`src/rtl/full_adder.sv`:
```
// Registered WIDTH-bit ripple-carry adder with valid handshake and one-cycle latency.
// Optional signed-overflow output enabled by defining FULL_ADDER_OVF_EN.
module full_adder #(
   parameter int WIDTH = 1
) (
   input  logic             clk,
   input  logic             rst,
   input  logic [WIDTH-1:0] a,
   input  logic [WIDTH-1:0] b,
   input  logic             c0,
   input  logic             in_vld,
   output logic [WIDTH-1:0] s,
   output logic             c,
   output logic             out_vld
`ifdef FULL_ADDER_OVF_EN
   ,
   output logic             ovf
`endif
);

   logic [WIDTH-1:0] sum_nxt;
   logic             cout_nxt;

   // Each loop iteration is one 1-bit cell; the carry ripples LSB to MSB.
   always_comb begin : ripple
      logic carry;
      carry   = c0;
      sum_nxt = '0;
      for (int i = 0; i < WIDTH; i++) begin
         sum_nxt[i] = a[i] ^ b[i] ^ carry;
         carry      = (a[i] & b[i]) | (carry & (a[i] ^ b[i]));
      end
      cout_nxt = carry;
   end

`ifdef FULL_ADDER_OVF_EN
   logic ovf_nxt;

   assign ovf_nxt = (a[WIDTH-1] == b[WIDTH-1]) && (sum_nxt[WIDTH-1] != a[WIDTH-1]);
`endif

   // Reset wins over in_vld, so an operand arriving with rst is dropped.
   always_ff @(posedge clk) begin
      if (rst) begin
         s       <= '0;
         c       <= 1'b0;
         out_vld <= 1'b0;
`ifdef FULL_ADDER_OVF_EN
         ovf     <= 1'b0;
`endif
      end else begin
         out_vld <= in_vld;
         if (in_vld) begin
            s   <= sum_nxt;
            c   <= cout_nxt;
`ifdef FULL_ADDER_OVF_EN
            ovf <= ovf_nxt;
`endif
         end
      end
   end

endmodule

```
`config.mk`:
```
export PLATFORM = asap7
export DESIGN_NAME = full_adder
export DESIGN_NICKNAME = d
export VERILOG_FILES = /design/src/rtl/full_adder.sv
export SDC_FILE = /design/constraint.sdc
export NUM_CORES = 1
export LEC_CHECK = 0
export BUFFER_PORTS_ARGS = -buffer_cell BUFx2_ASAP7_75t_R
export CAP_MARGIN = 0
export CORE_AREA = 1.5 1.5 5.6 5.8
export CORNER = TC
export DETAILED_ROUTE_END_ITERATION = 8
export DIE_AREA = 0 0 7.1 7.3
export PLACE_DENSITY = 0.31
export SYNTH_ARGS = -nofsm -noshare
export SYNTH_HDL_FRONTEND = slang
export SYNTH_SLANG_ARGS = --single-unit
```
`constraint.sdc`:
```
# times in ps, capacitances in fF
create_clock -name clk -period 410 [get_ports clk]
set_clock_uncertainty 10 [all_clocks]
set_input_delay 123 -clock clk [delete_from_list [all_inputs] [get_ports clk]]
set_output_delay 123 -clock clk [all_outputs]
set_load 2 [all_outputs]
```
==> results of run 1 <==
## registers in the layout, indices dropped and copies added (netlist names)
signal	flops
s	1
c	1
out_vld	1
## power by group through the flow
stage	Clock, µW	Combinational, µW	Sequential (µW)
after global routing	14.6	4.58	9.69
after floorplan	0	2.31	9.83
final	14.0	4.29	9.68
after global placement	0	4.40	9.85
after detailed placement	0	4.41	9.85
after CTS	14.2	4.41	9.68
## worst max-delay path by stage
stage / from / endpoint
after floorplan: b / s
after global placement: a / s
after detailed placement: b / s
after CTS: c / c
after global routing: s / s
final: c / c
## metal layers
metal,vias to the layer above,track usage (%)
M7,-,0
M6,0,0
M5,0,1.61
M4,4,1.14
M3,13,1.26
M2,56,1.82
M1,60,-
## worst min-delay path, delay by kind of cell (launching register included)
family	cells	cell delay, ps
compound gates	1	30
buf+inv	1	8
flops	1	49
## cell families (layout without fill, tap and decap cells)
family | Yosys count | count (layout) | synth area share, %
compound gates | 2 | 2 | 13.1
fa+ha+maj | 1 | 1 | 11.5
buf+inv | 4 | 16 | 11.5
flops | 3 | 3 | 49.2
simple gates | 3 | 3 | 14.8
## synth_stat cells
cell / n
FAx1: 1
INVx1: 2
AND2x2: 1
DFFHQNx1: 3
INVx2: 2
NAND2x1: 2
OA211x2: 2
## per-stage QoR
stage | power, µW | worst slack [ps]
2_1_floorplan | 12.1 | 175
3_3_place_gp | 14.2 | 147
3_5_place_dp | 14.3 | 145
4_1_cts | 28.3 | 159
5_1_grt | 28.9 | 156
6_report | 27.9 | 160
## layout make-up
type                            count  area [µm²]  area share, %
Tap cell                           30       0.875           24.8
Sequential cell                     3       0.875           24.8
Clock buffer                        4       0.292           8.26
Multi-Input combinational cell      6       0.700           19.8
Inverter                            4       0.204           5.79
Timing Repair Buffer                8       0.583           16.5
==> impl_metrics.ini, run 1 <==
[status]
run_status = finished, final reports clean

[drt]
m3WireLength_um = 9
wl_um = 37
routed.top_layer = M5
drc = 0
vias_per_cell = 2.42
wl_per_cell_um = 0.673
m2Wirelength_um = 16
m4_length_um = 7
drt-initial-drc-count = 7
via_count = 133
final_antenna_net_count = 0
firstDrtPassIters = 2

[placement]
dp.final_hpwl_um = 35
place_inst = 51
placed_cell_area_um2 = 3.24
place_congestion = 0.457
port_buffers = 8

[power_and_ir_drop]
power_density_nw_per_um2 = 7910
p_clk_share_pct = 50.0
combPwrFrac_pct = 15.4
internal_power_uw = 21.4
ir_drop_v = 0.00107
p_seq_share_pct = 34.7
p_leak_uw = 0.00221
p_sw_share_pct = 23.4
p_switching_uw = 6.53

[floorplan]
initial_utilization_pct = 10.8
core_area_um2 = 16.4
die_width_um = 7.10
die_y_um = 7.30
rows = 15
io_pins = 9
die_area_um2 = 51.8

[synthesis]
syn_nets = 20
synthTopCellsByArea = DFFHQNx1, OA211x2, FAx1, NAND2x1, INVx2
synth.largest_area_cell = DFFHQNx1
ys_types = 7
synth.avg_cell_area_um2 = 0.137
ys_ff_latch = 3
yosys_warnings = 1
yosysTopAreaCellShare_pct = 49.2
syn-cell-area_um2 = 1.78
synth_seq_area_share_pct = 49.2
syn_inst = 13

[timing]
relSlewSlack_pct = 85.8
finalCriticalPeriod_ps = 250
slew_viol_final = 0
hold_slack_ps = 66.3
tns_ps = 0
fmax_ghz = 4.01
worst_slew_pin_slew_ps = 45.3
hold_violations = 0
setup_viol = 0
min_period_over_period_pct = 60.9
rsz0062_at_grt = false

[run]
drv_cap = 0

[worst_setup_path]
critPathRequiredTime_ps = 277
r2r_start = s
critical_path.cell_chain = INVx2 > BUFx2
path_max_fanout = 2
worstSetupEndpointType = output port
r2r_cells = 2
cp_num_cells = 2
rrSetupSlack_ps = 301
crit_type = reg -> out
arrival_ps = 117
crit_slowest_cell = DFFHQNx1
crit_family = flip-flops
cp.buffers_inverters = 2
cpPeakStageDelay_ps = 52
r2r-end = s
critPathLaunchType = flip-flop

[layout]
layoutNonFillerInstCount = 55
layout_commonest_cell = BUFx2
fin_area_um2 = 3.53
fin_util_pct = 21.5
area_growth_pct = 98.3
nFillCells = 82
drive_gt1_share_pct = 68.0
diodes = 0
mostFrequentLayoutCells = BUFx2, DFFHQNx1
nets = 33

[hold_path]
min_path_cells = 2
hold_end = c
hp-class = reg -> reg
min_from = c

[global_routing]
grt_usage_pct = 1.12
grt_max_degree = 6
grt_pass1_vias = 140
grt_overflow = 0
grt_pass1_wl_um = 63

[cts]
insertion_delay_ps = 34
clk_pin_slew_ps = 9
cts_tree = done
cts_buffers = 3
ctsHoldBuffers = 0
ctsResizeCount = 0
cts.htree.levels = 1
root_buffer = BUFx2
clk_path_buf_depth = 2
cts_sinks = 3
cts_setup_buffers = 0
Note: power is estimated with default switching activity, not from simulation.
==> run 2, diff against run 1 <==
==> constraint.sdc (replaced) <==
# times in ps, capacitances in fF
create_clock -name clk -period 250 [get_ports clk]
set_clock_uncertainty 10 [all_clocks]
set_input_delay 75 -clock clk [delete_from_list [all_inputs] [get_ports clk]]
set_output_delay 75 -clock clk [all_outputs]
set_load 2 [all_outputs]
==> impl_metrics.ini, run 2 (synthesis gave the netlist of run 1 again) <==
[power_and_ir_drop]
p_leak_uw = 0.00221
p_sw_share_pct = 23.8
p_seq_share_pct = 34.4
p_clk_share_pct = 50.2
internal_power_uw = 35.1
ir_drop_v = 0.00177
power_density_nw_per_um2 = 13000
power.total_uw = 46.0
combPwrFrac_pct = 15.4
p_switching_uw = 10.9

[layout]
nFillCells = 83
area_growth_pct = 98.3
nets = 33
reg_top3 = c (1), out_vld (1), s (1)
mostFrequentLayoutCells = BUFx2, DFFHQNx1
diodes = 0
drive_gt1_share_pct = 68.0
layout_commonest_cell = BUFx2

[cts]
cts_tree = done
cts_buffers = 3
clk_pin_slew_ps = 10
ctsResizeCount = 0
insertion_delay_ps = 34
root_buffer = BUFx2
cts_sinks = 3
cts_setup_buffers = 0
cts.htree.levels = 1
ctsHoldBuffers = 0
clk_path_buf_depth = 2

[global_routing]
grt_pass1_vias = 139
grt_overflow = 0
grt_pass1_wl_um = 64
grt_usage_pct = 1.15
grt_max_degree = 6

[placement]
dp.final_hpwl_um = 35.2
port_buffers = 8
place_congestion = 0.457

[timing]
slew_viol_final = 0
hold_slack_ps = 59.3
hold_violations = 0
tns_ps = 0
min_period_over_period_pct = 80.9
setup_viol = 0
relSlewSlack_pct = 85.9
finalCriticalPeriod_ps = 202
fmax_ghz = 4.95
worst_slew_pin_slew_ps = 45.1
rsz0062_at_grt = false

[worst_setup_path]
worstSetupEndpointType = output port
critPathRequiredTime_ps = 165
rrSetupSlack_ps = 140
r2r-end = s
r2r_cells = 2
crit_type = reg -> out
critPathLaunchType = flip-flop
path_max_fanout = 2
arrival_ps = 117
r2r_start = s

[drt]
wl_per_cell_um = 0.709
via_count = 149
firstDrtPassIters = 1
wl_um = 39
routed.top_layer = M5
m3WireLength_um = 9
final_antenna_net_count = 0
m4_length_um = 7
drt-initial-drc-count = 0
drc = 0
m2Wirelength_um = 16
vias_per_cell = 2.71

[floorplan]
io_pins = 9
initial_utilization_pct = 10.8
die_width_um = 7.10
core_area_um2 = 16.4
rows = 15
die_y_um = 7.30
die_area_um2 = 51.8

[hold_path]
hp-class = in -> reg
min_from = rst
min_path_cells = 3
hold_end = out_vld

[run]
drv_cap = 0

[status]
run_status = finished, final reports clean
run 2: layer usage:
metal | global-route usage [%] | up-vias
M7 | 0 | -
M6 | 0 | 0
M5 | 1.61 | 0
M4 | 1.22 | 4
M3 | 1.13 | 14
M2 | 2.03 | 71
M1 | - | 60
run 2: per-stage QoR:
step	instances	cell area, µm²	setup WS, ps	utilization, %
3_3_place_gp	51	3.24	35.9	19.7
4_1_cts	55	3.53	46.7	21.5
2_1_floorplan	13	1.78	63.4	-
5_1_grt	55	3.53	43.8	21.5
3_5_place_dp	51	3.24	34.2	19.7
6_report	55	3.53	47.9	21.5
run 2: power groups by stage:
stage	sequential (µW)	combinational [µW]	clock (µW)
after global routing	15.9	7.53	24.7
after global placement	16.1	7.21	0
after floorplan	16.1	3.79	0
after detailed placement	16.1	7.24	0
final	15.9	7.07	23.1
after CTS	15.9	7.24	23.5
run 2: final cells by class:
cell class	instances	area [µm²]	share of cell area, %
Multi-Input combinational cell	6	0.700	19.8
Sequential cell	3	0.875	24.8
Tap cell	30	0.875	24.8
Inverter	4	0.204	5.79
Clock buffer	4	0.292	8.26
Timing Repair Buffer	8	0.583	16.5
run 2: worst max path at each step:
| stage | slack (ps) | end | start | cells past startpoint |
|---|---|---|---|---|
| global placement | 36 | s | a | 4 |
| global route | 44 | s | s | 2 |
| detailed placement | 34 | s | b | 4 |
| finish | 48 | c | c | 2 |
| CTS | 47 | c | c | 2 |
| floorplan | 63 | s | b | 3 |
run 2: critical path, cell delays in order, from the launching register on:
cell and delay [ps]:
DFFHQNx1 52, INVx2 10, BUFx2 22
==> run 3, diff against run 2 <==
--- a/config.mk
+++ b/config.mk
@@ -5,13 +5,14 @@
 export SDC_FILE = /design/constraint.sdc
 export NUM_CORES = 1
 export LEC_CHECK = 0
+export ABC_AREA = 1
 export BUFFER_PORTS_ARGS = -buffer_cell BUFx2_ASAP7_75t_R
 export CAP_MARGIN = 0
 export CORE_AREA = 1.5 1.5 5.6 5.8
 export CORNER = TC
 export DETAILED_ROUTE_END_ITERATION = 8
 export DIE_AREA = 0 0 7.1 7.3
-export PLACE_DENSITY = 0.31
+export PLACE_DENSITY = 0.34
 export SYNTH_ARGS = -nofsm -noshare
 export SYNTH_HDL_FRONTEND = slang
 export SYNTH_SLANG_ARGS = --single-unit
==> constraint.sdc (replaced) <==
# times in ps, capacitances in fF
create_clock -name clk -period 175 [get_ports clk]
set_clock_uncertainty 10 [all_clocks]
set_input_delay 52.5 -clock clk [delete_from_list [all_inputs] [get_ports clk]]
set_output_delay 52.5 -clock clk [all_outputs]
set_load 2 [all_outputs]
==> impl_metrics.ini, run 3 <==
[worst_setup_path]
cp_num_cells = 2
crit_family = flip-flops
r2r_cells = 5
critical_path.cell_chain = INVx3 > BUFx6f
critPathLaunchType = flip-flop
cpPeakStageDelay_ps = 55
r2r-end = c
crit_slowest_cell = DFFHQNx1
path_max_fanout = 2
r2r_start = c
cp-startpoint = s
cp-endpoint = s
worstSetupEndpointType = output port
crit_type = reg -> out
cp.buffers_inverters = 2
critPathRequiredTime_ps = 113
rrSetupSlack_ps = 31
arrival_ps = 118

[timing]
hold_violations = 0
finalCriticalPeriod_ps = 181
fmax_ghz = 5.53
hold_slack_ps = 35.3
min_period_over_period_pct = 103
worst_slew_pin_slew_ps = 33.4
tns_ps = -11.5
slew_viol_final = 0
rsz0062_at_grt = true
setup_slack_ps = -5.89
relSlewSlack_pct = 89.6
setup_viol = 2

[synthesis]
synthTopCellsByArea = DFFHQNx1, NOR2x2, AND2x2, OAI21x1, FAx1
syn-cell-area_um2 = 2.11
synth.largest_area_cell = DFFHQNx1
ys_async_sr_fraction_pct = 0
yosys_warnings = 1
ys.flop_type = DFFHQNx1
ys_types = 8
syn_nets = 22
ys_ff_latch = 3
synth.avg_cell_area_um2 = 0.141
synth_seq_area_share_pct = 41.4
yosysTopAreaCellShare_pct = 41.4
synth_common_cells = AND2x2, DFFHQNx1, INVx3, NOR2x2, OAI21x1
syn_inst = 15

[layout]
nets = 38
reg_top3 = c (1), out_vld (1), s (1)
diodes = 0
mostFrequentLayoutCells = BUFx2, BUFx3, AND2x2, DFFHQNx1
fin_area_um2 = 4.29
layoutNonFillerInstCount = 60
fin_util_pct = 26.1
drive_gt1_share_pct = 76.7
area_growth_pct = 103
layout_commonest_cell = BUFx2

[drt]
m4_length_um = 7
vias_per_cell = 2.90
via_count = 174
firstDrtPassIters = 1
m3WireLength_um = 17
wl_um = 44
drt-initial-drc-count = 0
drc = 0
wl_per_cell_um = 0.733
final_antenna_net_count = 0
m2Wirelength_um = 15

[floorplan]
initial_utilization_pct = 12.9
io_pins = 9
rows = 15
core_area_um2 = 16.4
die_y_um = 7.30
die_area_um2 = 51.8
die_width_um = 7.10

[hold_path]
hp-class = in -> reg
min_path_cells = 4

[placement]
port_buffers = 8
placed_cell_area_um2 = 3.57
place_inst = 53
place_congestion = 0.457
dp.final_hpwl_um = 37

[run]
drv_cap = 0

[power_and_ir_drop]
p_leak_uw = 0.00330
power_density_nw_per_um2 = 17100
ir_drop_v = 0.00427

[cts]
clk_path_buf_depth = 2
ctsHoldBuffers = 0
insertion_delay_ps = 34
clk_pin_slew_ps = 10
cts_sinks = 3
cts.htree.levels = 1
cts_tree = done
cts_buffers = 3
root_buffer = BUFx2

[status]
run_status = complete, but fails checks
violations = setup timing

[global_routing]
grt_max_degree = 6
grt_pass1_vias = 164
grt_pass1_wl_um = 67
grt_overflow = 0
grt_usage_pct = 1.26
[run 3: cell types whose count changed after synthesis, sizes merged]
cell   before  now
AND2        1    3
NOR2        0    2
OA211       2    0
OAI21       0    2
NAND2       2    0
[run 3: worst min path at each step]
stage	startpoint	endpoint	slack, ps
6_report	rst	c	35
5_1_grt	rst	s	35
4_1_cts	rst	s	34
3_5_place_dp	c	c	60
3_3_place_gp	c	c	59
2_1_floorplan	in_vld	out_vld	50
[run 3: cells by family after synthesis]
group / count (synthesis) / share of synthesized area, %
simple gates: 5 / 26.2
buf+inv: 4 / 11.7
flops: 3 / 41.4
compound gates: 2 / 11.0
fa+ha+maj: 1 / 9.66
[run 3: per-layer routing]
| layer | GRT usage, % | share of wire (%) |
|---|---|---|
| M5 | 1.19 | 9.1 |
| M6 | 0 | 0 |
| M3 | 1.58 | 39 |
| M4 | 1.87 | 16 |
| M7 | 0 | 0 |
| M2 | 1.89 | 34 |
[run 3: metrics by stage]
step                      power (µW)  setup WS (ps)
after CTS                       73.0          -7.03
after floorplan                 31.2           23.7
final                           73.4          -5.89
after detailed placement        36.3          -2.47
after global routing            76.0          -10.6
after global placement          36.2         -0.690
[run 3: worst register-to-register path: stages (launching register included)]
cell and delay, ps:
DFFHQNx1 54, INVx3 12, BUFx3 17, BUFx3 15, OAI21x1 13, NOR2x2 11
[run 3: power breakdown]
group          total [µW]  internal, µW  switching, µW  leakage [µW]
registers            22.9          22.0          0.871      0.000682
clock network        33.6          22.8           10.9      0.000273
logic                16.9          9.56           7.35       0.00234
[run 3: timing repair]
item / 4_1_cts / 5_1_grt
cloned: 0 / 0
setup endpoints to repair: 3 / 3
pin swaps: 0 / 0
setup buffers: 2 / 1
gates resized for setup: 5 / 0
[run 3: cell type report]
type                            count  area, µm²
Tap cell                           30      0.875
Sequential cell                     3      0.875
Clock buffer                        4      0.292
Timing Repair Buffer               11       1.01
Inverter                            4      0.248
Multi-Input combinational cell      8      0.991
Fill cell                          87       12.1
